<file path="config.mk">
export PLATFORM = ihp-sg13g2
export DESIGN_NAME = compare_pipe
export DESIGN_NICKNAME = d
export VERILOG_FILES = /design/src/rtl/compare_pipe.sv
export SDC_FILE = /design/constraint.sdc
export NUM_CORES = 1
export LEC_CHECK = 0
export BUFFER_PORTS_ARGS = -buffer_cell sg13g2_buf_2
export CORE_AREA = 24 24 225 128
export CTS_BUF_LIST = sg13g2_buf_4
export CTS_CLUSTER_DIAMETER = 50
export DETAILED_ROUTE_END_ITERATION = 8
export DIE_AREA = 0 0 249 152
export GPL_TIMING_DRIVEN = 1
export PLACE_DENSITY = 0.83
export SLEW_MARGIN = 20
export SYNTH_ARGS = -nofsm -noshare
export SYNTH_HDL_FRONTEND = slang
export SYNTH_SLANG_ARGS = --single-unit
</file>
<file path="constraint.sdc">
create_clock -name clk -period 1.6 [get_ports clk]
set_input_delay 0.08 -clock clk [delete_from_list [all_inputs] [get_ports clk]]
set_output_delay 0.08 -clock clk [all_outputs]
set_load 0.03 [all_outputs]
</file>
<file path="src/rtl/compare_pipe.sv">
// rtl/compare_pipe.sv - pipelined magnitude comparator with max select
// Pair-wise flag tree with a single global advance enable; operands ride alongside the flags.
module compare_pipe #(
  parameter int WIDTH = 16,
  parameter int LAT   = $clog2(WIDTH)
) (
  input  logic             clk,
  input  logic             rst_n,
  input  logic             in_valid,
  output logic             in_ready,
  input  logic [WIDTH-1:0] a,
  input  logic [WIDTH-1:0] b,
  input  logic             sgn,
  output logic             out_valid,
  input  logic             out_ready,
  output logic             more,
  output logic             less,
  output logic             equal,
  output logic [WIDTH-1:0] max
);

  localparam int NP = WIDTH / 2;
  // All stages' flags packed in one vector: stage s starts at WIDTH - 2*(NP>>s).
  localparam int NF = WIDTH - 1;

  logic                        adv;
  logic [LAT-1:0]              v_q, v_d;
  logic [LAT-1:0][WIDTH-1:0]   a_q, a_d, b_q, b_d;
  logic [NF-1:0]               m_q, m_d, l_q, l_d;
  logic [NF-1:0]               m_nx, l_nx;
  logic [WIDTH-1:0]            ax, bx;

  assign adv      = !v_q[LAT-1] | out_ready;
  assign in_ready = adv;

  // Flipping the sign bit maps two's complement order onto unsigned order.
  assign ax = {a[WIDTH-1] ^ sgn, a[WIDTH-2:0]};
  assign bx = {b[WIDTH-1] ^ sgn, b[WIDTH-2:0]};

  for (genvar i = 0; i < NP; i++) begin : g_s0
    assign m_nx[i] = (ax[2*i+1] & !bx[2*i+1]) |
                     ((ax[2*i+1] ~^ bx[2*i+1]) & ax[2*i] & !bx[2*i]);
    assign l_nx[i] = (bx[2*i+1] & !ax[2*i+1]) |
                     ((ax[2*i+1] ~^ bx[2*i+1]) & bx[2*i] & !ax[2*i]);
  end

  for (genvar s = 1; s < LAT; s++) begin : g_st
    for (genvar i = 0; i < (NP >> s); i++) begin : g_pr
      localparam int LO = WIDTH - 2 * (NP >> (s - 1)) + 2 * i;
      localparam int O  = WIDTH - 2 * (NP >> s) + i;
      assign m_nx[O] = m_q[LO+1] | (!m_q[LO+1] & !l_q[LO+1] & m_q[LO]);
      assign l_nx[O] = l_q[LO+1] | (!m_q[LO+1] & !l_q[LO+1] & l_q[LO]);
    end
  end

  always_comb begin
    v_d = v_q;
    a_d = a_q;
    b_d = b_q;
    m_d = m_q;
    l_d = l_q;
    if (adv) begin
      v_d = {v_q[LAT-2:0], in_valid};
      a_d = {a_q[LAT-2:0], a};
      b_d = {b_q[LAT-2:0], b};
      m_d = m_nx;
      l_d = l_nx;
    end
  end

  always_ff @(posedge clk or negedge rst_n) begin
    if (!rst_n) begin
      v_q <= '0;
      a_q <= '0;
      b_q <= '0;
      m_q <= '0;
      l_q <= '0;
    end else begin
      v_q <= v_d;
      a_q <= a_d;
      b_q <= b_d;
      m_q <= m_d;
      l_q <= l_d;
    end
  end

  assign out_valid = v_q[LAT-1];
  assign more      = out_valid & m_q[NF-1];
  assign less      = out_valid & l_q[NF-1];
  assign equal     = out_valid & !m_q[NF-1] & !l_q[NF-1];
  assign max       = l_q[NF-1] ? b_q[LAT-1] : a_q[LAT-1];

endmodule
</file>
Word-level counts from Yosys, hierarchy flattened
Index checks and enable logic that the tools add are counted.
{"block": "classes", "mux": 1, "bitwise": 114, "n_reduce_logical": 49}
{"cell": "$and 1x1->1", "count": 73}
{"cell": "$logic_not 1->1", "count": 49}
{"cell": "$or 1x1->1", "count": 31}
{"cell": "$mux 16", "count": 1}
{"cell": "$xnor 1x1->1", "count": 8}
{"cell": "$xor 1x1->1", "count": 2}
{"block": "word_totals", "reg_bits": 162, "in_bits": 37, "out_inout_bits": 21, "word_cells": 175}

Logic depth before layout (Yosys ltp)
Gate-level depths: netlist (run 1).
{"block": "logic_depth", "word_depth": 5, "mapped_depth": 8, "mapped_depth_nobuf": 6}

Worst setup path before layout (run 1)
No wires, ideal clock.
{"block": "synth_path", "path_kind": "flip-flop to flip-flop", "from": "register v_q[3]", "to": "register a_q[17] in the netlist's numbering", "setup_time_ns": 0.118, "arrival_time_ns": 0.804, "t_required_ns": 1.482, "slack_ns": 0.678, "stages_incl_launch_ff": 8, "n_path_buf": 3, "period_less_slack_ns": 0.922, "path_cell_list": "dfrbpq_1 > inv_2 > nor2_2 > buf_8 > inv_8 > buf_16 > buf_16 > mux2_1"}
{"block": "synth_via", "elab_chain_cells": 2}
{"item": "from (decl)", "line_no": "27", "text": "logic [LAT-1:0] v_q, v_d;"}
{"item": "from (signal assigned)", "line_no": "79", "text": "v_q <= v_d;"}
{"item": "$logic_not 1->1", "line_no": "33", "text": "assign adv = !v_q[LAT-1] | out_ready;"}
{"item": "$or 1x1->1", "line_no": "33"}
{"item": "to (signal assigned)", "line_no": "74", "text": "a_q <= '0;"}
{"item": "to (signal assigned)", "line_no": "80", "text": "a_q <= a_d;"}
{"item": "to (decl)", "line_no": "28", "text": "logic [LAT-1:0][WIDTH-1:0] a_q, a_d, b_q, b_d;"}
No other way between the ends.
A chain may end at the register's enable or synchronous reset.

Final worst setup path (run 1)
{"block": "layout_path", "from": "register l_q[14]", "to": "output port max[13]"}
{"block": "layout_via", "elab_chain_cells": 1}
{"item": "from (decl)", "line_no": "29", "text": "logic [NF-1:0] m_q, m_d, l_q, l_d;"}
{"item": "from (signal assigned)", "line_no": "83", "text": "l_q <= l_d;"}
{"item": "$mux 16", "line_no": "91", "text": "assign max = l_q[NF-1] ? b_q[LAT-1] : a_q[LAT-1];"}
{"item": "to (decl)", "line_no": "19", "text": "output logic [WIDTH-1:0] max"}
No other way between the ends.

==> results of run 1 <==
final cells by class:
cell class	instances	area [um^2]	share of cell area, %
Clock inverter	2	10.9	0.0765
Timing Repair Buffer	162	1620	11.4
Sequential cell	162	7940	55.8
Multi-Input combinational cell	280	3800	26.7
Inverter	24	145	1.02
Clock buffer	49	711	5.00
worst max-delay path by stage:
| stage | from | to | cells past startpoint |
|---|---|---|---|
| final | l_q[14]$_DFFE_PN0P_ | max[13] | 3 |
| after global routing | l_q[14]$_DFFE_PN0P_ | max[12] | 3 |
| after global placement | v_q[3]$_DFFE_PN0P_ | b_q[31]$_DFFE_PN0P_ | 6 |
| after CTS | l_q[14]$_DFFE_PN0P_ | max[12] | 3 |
| after floorplan | v_q[3]$_DFFE_PN0P_ | a_q[17]$_DFFE_PN0P_ | 7 |
| after detailed placement | v_q[3]$_DFFE_PN0P_ | l_q[5]$_DFFE_PN0P_ | 8 |
per-stage QoR:
step	instances	total power, W	worst slack [ps]	utilization [%]	area (um^2)
after floorplan	491	0.0106	678	-	12500
after global placement	592	0.0111	462	65.5	12900
after detailed placement	592	0.0112	416	65.5	12900
after CTS	678	0.0133	133	72.0	14200
after global routing	679	0.0139	52.2	72.1	14200
final	679	0.0133	191	72.1	14200
registers in the layout (all words and copies together) (netlist names):
register	count
a_q	64
b_q	64
l_q	15
m_q	15
v_q	4
per-layer routing:
layer,vias up,track usage [%]
Metal4,2,0.828
Metal1,2217,-
Metal2,1788,17.0
Metal3,135,10.8
Metal5,-,0
placed cells by master, fill, tap and decap left out, types with 11 or more instances in the layout:
| cell type | synthesis | layout |
|---|---|---|
| dlygate4sd3_1 | 0 | 36 |
| nor2b_1 | 20 | 20 |
| inv_1 | 22 | 24 |
| nand2_1 | 17 | 17 |
| dfrbpq_1 | 162 | 162 |
| buf_4 | 5 | 49 |
| o21ai_1 | 30 | 30 |
| a21oi_1 | 37 | 37 |
| a21o_1 | 11 | 11 |
| buf_2 | 7 | 58 |
| buf_1 | 0 | 67 |
| mux2_1 | 139 | 139 |
power by group through the flow:
stage | Sequential [W] | Combinational (W) | Clock (W)
6_report | 0.00840 | 0.00281 | 0.00208
3_3_place_gp | 0.00842 | 0.00271 | 0
3_5_place_dp | 0.00848 | 0.00276 | 0
4_1_cts | 0.00842 | 0.00284 | 0.00209
2_1_floorplan | 0.00817 | 0.00244 | 0
5_1_grt | 0.00857 | 0.00308 | 0.00229
worst min-delay path: cells and delay by family:
| kind | cells | cell delay (ps) |
|---|---|---|
| buffers and inverters | 2 | 410 |
| multiplexers | 1 | 80 |
logic make-up (layout without fill, tap and decap cells):
group	count (synthesis)	in the layout	share of synthesized area, %
AND/OR/NAND/NOR	62	62	4.12
flip-flops	162	162	63.4
AO/OA/AOI/OAI	79	79	6.06
buffers and inverters	49	237	6.26
multiplexers	139	139	20.2
==> flow_metrics.tcl, run 1 <==
set metrics [dict create \
    status "finished, violations left" \
    violations "fanout limit" \
    wl_metal2_um 9810 \
    worst_pin_slew_ps 285 \
    cts_buffers 49 \
    avgSynthCellArea_um2 25.5 \
    yosysMostFrequentCell "dfrbpq_1" \
    worstSetupStartpointType "register" \
    synth_largest_area_cell "dfrbpq_1" \
    design.core.area_um2 19700 \
    cp.arrival_ps 1330 \
    p_per_area_nw_per_um2 934 \
    wire_per_inst_um 28.5 \
    drcViolationCount 0 \
    antenna_found_initial 0 \
    skew_ps 16.0 \
    final_layout_size_suffix_gt1_share_pct 16.3 \
    antenna_left 0 \
    ff2ff_path_depth 8 \
    finalSetupViolCount 0 \
    grt_max_degree 17 \
    hold-path-cell-count 3 \
    taps 0 \
    hpwl_um 13500 \
    timing.rr.end "l_q[5]$_DFFE_PN0P_" \
    start_util_pct 63.5 \
    worstHoldStart "in_valid" \
    netlist_top_cells_count "dfrbpq_1, mux2_1, a21oi_1" \
    synth_cell_types 20 \
    gr-total-overflow 0 \
    crit_path_max_incr_delay_ps 360 \
    reg2reg_from "v_q[3]$_DFFE_PN0P_" \
    final.fill_count 788 \
    min_period_ps 1410 \
    drt_iter0_drc 261 \
    drv_cap 0 \
    p_sw_share_pct 21.3 \
    wl_metal3_um 8260 \
    die-area_um2 37800 \
    path_buf_inv 2 \
    fin_crit_sh_pct 88.1 \
    power.switching_w 0.00283 \
    rsz0062_at_grt "no" \
    seqPwrFrac_pct 63.2 \
    antennaDiodeCount 0 \
    path_delay_family "buffers and inverters" \
    vias 4142 \
    synthFlopType "dfrbpq_1" \
    place_congestion 0.478 \
    detail_route.first_pass.iterations 4 \
    p_leak_nw 456 \
    hold_path_end "v_q[0]$_DFFE_PN0P_" \
    cts_setup_buffers 0 \
    die_w_um 249 \
    netlist.area_leader.share_pct 63.4 \
    num_rows 26 \
    yosysWarningCount 1 \
    htreeDepth 5 \
    gr-usage-all-layers_pct 6.98 \
    ys_top_cells_by_area "dfrbpq_1, mux2_1, buf_16" \
    reg2reg_slack_ps 390 \
    clk_pin_slew_ps 40 \
    ys_seq_elements 162 \
    fin_hold_ws_ps 249 \
    cpMaxStageDelayCell "dfrbpq_1" \
    cts_tree "built" \
    peakVddDrop_v 0.0108 \
    internal_power_w 0.0105 \
    hold_violations 0 \
    cp_max_fo 8 \
    power_frac_clock_pct 15.7 \
    cts_root_buffer "buf_4" \
    max_freq_mhz 710 \
    critPathKind "register to primary output" \
    syn_to_final_growth_pct 13.6 \
    worstSkewPairLatency_ps 390 \
    cp.required_ps 1520 \
    highest_layer "Metal5" \
    io_buffers 57 \
    grt_pass1_vias 4471 \
    cts_buffer_depth 3 \
    synth_area_um2 12500 \
    synth_seq_area_share_pct 63.4 \
    routed_wl_um 19400 \
    vias_per_cell 6.10 \
    pwr-share-comb_pct 21.2 \
    metal4_wirelength_um 1300 \
    hold_class "primary input to register" \
    tns_ps 0 \
    fin_nets 716 \
    ioPinCount 58 \
    synth_cells 491 \
    die-height_um 152 \
    cp_cell_sequence "buf_1 -> mux2_1 -> buf_2" \
    drv_slew 0 \
    cts_sinks 162 \
    cts_hold_buf 35 \
    fanout_violations 1 \
    grt_pass1_wl_um 30500 \
    syn_nets 528 \
    post_cts_resized 0 \
    cp-end-kind "primary output" \
    relSlewSlack_pct 88.6 \
]
No activity file was read; power rests on OpenSTA's default activity.
==> run 2: changes to the inputs <==
--- a/config.mk
+++ b/config.mk
@@ -13,6 +13,7 @@
 export DIE_AREA = 0 0 249 152
 export GPL_TIMING_DRIVEN = 1
 export PLACE_DENSITY = 0.83
+export REMOVE_ABC_BUFFERS = 1
 export SLEW_MARGIN = 20
 export SYNTH_ARGS = -nofsm -noshare
 export SYNTH_HDL_FRONTEND = slang
==> flow_metrics.tcl, run 2 (synthesized netlist as in run 1, its figures left out) <==
set metrics [dict create \
    status "finished, violations left" \
    violations "fanout limit" \
    cts_sinks 162 \
    hold_violations 0 \
    clk_pin_slew_ps 40 \
    io_buffers 57 \
    start_util_pct 63.5 \
    cp.arrival_ps 1370 \
    critPathKind "register to primary output" \
    cts_buffers 49 \
    min_period_ps 1450 \
    cts_tree "built" \
    cp.required_ps 1520 \
    grt_pass1_vias 4501 \
    internal_power_w 0.0105 \
    drt_iter0_drc 181 \
    worstHoldStart "in_valid" \
    final_common_cell "dfrbpq_1" \
    p_leak_nw 460 \
    antennaDiodeCount 0 \
    grt_pass1_wl_um 29600 \
    wl_metal3_um 7560 \
    grt_max_degree 17 \
    place_inst 594 \
    seqPwrFrac_pct 62.6 \
    syn_to_final_growth_pct 14.1 \
    cp-end-kind "primary output" \
    hold_class "primary input to register" \
    timing.rr.end "l_q[0]$_DFFE_PN0P_" \
    peakVddDrop_v 0.0112 \
    worst_pin_slew_ps 308 \
    drv_cap 0 \
    fin_cells 684 \
    relSlewSlack_pct 87.7 \
    fanout_violations 1 \
    finalSetupViolCount 0 \
    wire_per_inst_um 26.7 \
    final.fill_count 761 \
    die-height_um 152 \
    reg2reg_slack_ps 330 \
    drcViolationCount 0 \
    die_w_um 249 \
    gr-usage-all-layers_pct 6.57 \
    finish.instance_area_um2 14300 \
    p_per_area_nw_per_um2 931 \
    vias_per_cell 6.04 \
    metal4_wirelength_um 301 \
    reg_top3 "a_q (64), b_q (64)" \
    cts_root_buffer "buf_4" \
    skew_ps 12.2 \
    worstSkewPairLatency_ps 390 \
    fin_nets 721 \
    max_freq_mhz 691 \
    vias 4128 \
    final_layout_size_suffix_gt1_share_pct 17.0 \
    wl_metal2_um 10400 \
    crit_path_max_incr_delay_ps 220 \
    taps 0 \
    pwr-share-comb_pct 21.6 \
    power.switching_w 0.00281 \
    ioPinCount 58 \
    worstSetupStartpointType "register" \
    cpMaxStageDelayCell "dfrbpq_1" \
    drv_slew 0 \
    antenna_left 0 \
    reg2reg_from "v_q[3]$_DFFE_PN0P_" \
    design.core.area_um2 19700 \
    detail_route.first_pass.iterations 4 \
    crit_top_cell "buf_2" \
    antenna_found_initial 0 \
    ff2ff_path_depth 7 \
    hold-path-cell-count 3 \
    fin_crit_sh_pct 90.5 \
    placedInstanceArea_um2 12900 \
    num_rows 26 \
    rsz0062_at_grt "no" \
    place_congestion 0.480 \
    hpwl_um 12900 \
    fin_hold_ws_ps 250 \
    htreeDepth 5 \
    hold_path_end "v_q[0]$_DFFE_PN0P_" \
    power_frac_clock_pct 15.7 \
    routed_wl_um 18200 \
    die-area_um2 37800 \
    cts_buffer_depth 3 \
    cp_max_fo 8 \
    gr-total-overflow 0 \
    tns_ps 0 \
    cp_cell_sequence "inv_2 -> nor2_2 -> inv_8 -> buf_1 -> buf_2 -> buf_2" \
    p_sw_share_pct 21.2 \
    final_cell_mix "dfrbpq_1, mux2_1, buf_1" \
]
==> run 2: changes by cell type in the layout (fill, tap and decap cells not counted) <==
cell	before	now
dlygate4sd3_1	36	37
buf_2	58	63
buf_1	67	66
==> run 2: layout make-up <==
class                   count  area (um^2)  area share, %
repair buffers            167         1680           11.8
multi-input cells         280         3800           26.6
clock buffers              49          711           4.98
inverters                  24          145           1.02
flip-flops and latches    162         7940           55.6
clock inverters             2         10.9         0.0762
==> run 2: how the worst max path moves through the flow <==
stage               slack [ps]          startpoint                   to
floorplan                 -140  v_q[3]$_DFFE_PN0P_   m_q[0]$_DFFE_PN0P_
global placement           450  v_q[3]$_DFFE_PN0P_  a_q[48]$_DFFE_PN0P_
detailed placement         380  v_q[3]$_DFFE_PN0P_  a_q[32]$_DFFE_PN0P_
CTS                         60  v_q[3]$_DFFE_PN0P_             in_ready
global route                30  v_q[3]$_DFFE_PN0P_             in_ready
finish                     150  v_q[3]$_DFFE_PN0P_             in_ready
==> run 2: timing repair <==
action,CTS,global route
hold buffers,37,0
resized for setup,0,1
setup buffers,0,2
endpoints found under the setup margin,0,1
endpoints found under the hold margin,52,0
==> run 2: per-stage QoR <==
| step | util (%) | power (W) | setup WS, ps |
|---|---|---|---|
| final | 72.4 | 0.0133 | 152 |
| after global routing | 72.4 | 0.0139 | 25.8 |
| after CTS | 72.3 | 0.0133 | 60.0 |
| after detailed placement | 65.6 | 0.0112 | 381 |
| after global placement | 65.6 | 0.0111 | 449 |
| after floorplan | - | 0.0103 | -141 |
==> run 2: power by group through the flow <==
stage               Clock (W)  Combinational [W]  Sequential [W]
floorplan                   0            0.00205         0.00820
global placement            0            0.00273         0.00835
detailed placement          0            0.00281         0.00839
CTS                   0.00210            0.00289         0.00834
global route          0.00228            0.00314         0.00848
finish                0.00209            0.00287         0.00832
==> run 2: metal layers <==
metal / GRT usage, % / share of wire, % / vias to the layer above
Metal5: 0 / 0 / -
Metal4: 0.125 / 1.7 / 0
Metal3: 9.96 / 41 / 58
Metal2: 16.9 / 57 / 1847
Metal1: - / - / 2223
==> run 2: worst max-delay path: cells and delay by family, from the launching register on <==
kind                   cells  cell delay, ps
AND/OR/NAND/NOR            1             160
flip-flops                 1             220
buffers and inverters      5             600
==> run 3: changes to the inputs <==
--- a/config.mk
+++ b/config.mk
@@ -6,11 +6,11 @@
 export NUM_CORES = 1
 export LEC_CHECK = 0
 export BUFFER_PORTS_ARGS = -buffer_cell sg13g2_buf_2
-export CORE_AREA = 24 24 225 128
+export CORE_AREA = 20 20 221 124
 export CTS_BUF_LIST = sg13g2_buf_4
 export CTS_CLUSTER_DIAMETER = 50
 export DETAILED_ROUTE_END_ITERATION = 8
-export DIE_AREA = 0 0 249 152
+export DIE_AREA = 0 0 241 144
 export GPL_TIMING_DRIVEN = 1
 export PLACE_DENSITY = 0.83
 export REMOVE_ABC_BUFFERS = 1
==> flow_metrics.tcl, run 3 (synthesized netlist as in run 1, its figures left out) <==
set metrics [dict create \
    syn_to_final_growth_pct 13.8 \
    finish.instance_area_um2 14200 \
    p_sw_share_pct 21.3 \
    gr-total-overflow 0 \
    seqPwrFrac_pct 62.7 \
    taps 0 \
    start_util_pct 63.5 \
    antenna_left 0 \
    hold_class "primary input to register" \
    drcViolationCount 0 \
    ioPinCount 58 \
    min_period_ps 1360 \
    final_layout_size_suffix_gt1_share_pct 16.3 \
    post_cts_resized 0 \
    die-area_um2 34700 \
    place_inst 593 \
    die-height_um 144 \
    finalSetupViolCount 0 \
    drv_cap 0 \
    p_per_area_nw_per_um2 932 \
    routed_wl_um 18200 \
    vias 4153 \
    cts_root_buffer "buf_4" \
    htreeDepth 5 \
    cp.arrival_ps 1280 \
    placedInstanceArea_um2 12900 \
    cts_tree "built" \
    final_cell_mix "dfrbpq_1, mux2_1, buf_1" \
    cp_max_fo 7 \
    status "finished, violations left" \
    drt_iter0_drc 177 \
    cts_buffers 49 \
    hold_violations 0 \
    io_buffers 57 \
    cts_buffer_depth 3 \
    fin_crit_sh_pct 85.2 \
    total_power_w 0.0133 \
    final.fill_count 793 \
    max_freq_mhz 734 \
    grt_max_degree 17 \
    peakVddDrop_v 0.00753 \
    worstSkewPairLatency_ps 380 \
    wire_per_inst_um 26.7 \
    cts_sinks 162 \
    fin_nets 718 \
    rsz0062_at_grt "no" \
    cp.required_ps 1520 \
    reg_top3 "a_q (64), b_q (64)" \
    final_common_cell "dfrbpq_1" \
    drv_slew 0 \
    detail_route.first_pass.iterations 4 \
    antenna_found_initial 0 \
    grt_pass1_vias 4604 \
    antennaDiodeCount 0 \
    skew_ps 9.15 \
    cp-end-kind "primary output" \
    grt_pass1_wl_um 29600 \
    cts_setup_buffers 0 \
    pwr-share-comb_pct 21.4 \
    clk_pin_slew_ps 40 \
    fanout_violations 1 \
    num_rows 26 \
    tns_ps 0 \
    worst_pin_slew_ps 240 \
    power.switching_w 0.00282 \
    worstSetupStartpointType "register" \
    design.core.area_um2 19700 \
    vias_per_cell 6.10 \
    die_w_um 241 \
    gr-usage-all-layers_pct 7.07 \
    hpwl_um 12700 \
    violations "fanout limit" \
    p_leak_nw 456 \
    place_congestion 0.474 \
    power_frac_clock_pct 15.9 \
    internal_power_w 0.0105 \
    critPathKind "register to primary output" \
    relSlewSlack_pct 90.4 \
    fin_cells 681 \
]
[run 3: changes by cell type in the layout (fill, tap and decap cells not counted)]
cell   delta
buf_1     +2
buf_2     -5
[run 3: final timing paths]
path	from	depth (start not counted)	slack, ps	to
max	v_q[3]$_DFFE_PN0P_	6	240	in_ready
min	a[12]	3	270	a_q[12]$_DFFE_PN0P_
max reg2reg	v_q[3]$_DFFE_PN0P_	7	390	l_q[3]$_DFFE_PN0P_
min reg2reg	b_q[8]$_DFFE_PN0P_	2	280	b_q[8]$_DFFE_PN0P_
max in group asynchronous	rst_n	4	720	b_q[7]$_DFFE_PN0P_
min in group asynchronous	rst_n	2	320	a_q[20]$_DFFE_PN0P_
[run 3: repair_timing]
item	in CTS	in global routing
endpoints found under the hold margin	49	0
hold buffers	37	0
setup endpoints to repair	0	0
[run 3: area by class of cell]
class | count | area (um^2) | area share, %
multi-input cells | 280 | 3800 | 26.6
flip-flops and latches | 162 | 7940 | 55.7
inverters | 24 | 145 | 1.02
repair buffers | 164 | 1650 | 11.6
clock buffers | 49 | 711 | 4.99
clock inverters | 2 | 10.9 | 0.0764
[run 3: power by group through the flow]
stage          clock network, W  registers [W]  logic (W)
2_1_floorplan                 0        0.00820    0.00205
3_3_place_gp                  0        0.00834    0.00271
3_5_place_dp                  0        0.00840    0.00280
4_1_cts                 0.00212        0.00834    0.00288
5_1_grt                 0.00231        0.00846    0.00309
6_report                0.00211        0.00833    0.00284
[run 3: per-stage QoR]
step	util, %	hold slack, ps	setup slack, ps
final	72.2	265	237
after global placement	65.5	272	485
after CTS	72.2	248	194
after global routing	72.2	239	110
after floorplan	-	177	-141
after detailed placement	65.5	276	413
[run 3: metal layers]
metal / vias up / wire length [um] / global-route usage (%)
Metal5: - / 0 / 0
Metal4: 0 / 322 / 0.0497
Metal3: 59 / 7740 / 11.0
Metal2: 1879 / 10100 / 18.0
Metal1: 2215 / - / -
[run 3: worst max-delay path, stage by stage, from the launching register on]
cell and delay (ps):
dfrbpq_1 210, inv_2 50, nor2_2 150, inv_8 70, buf_1 130, buf_1 160, buf_2 140
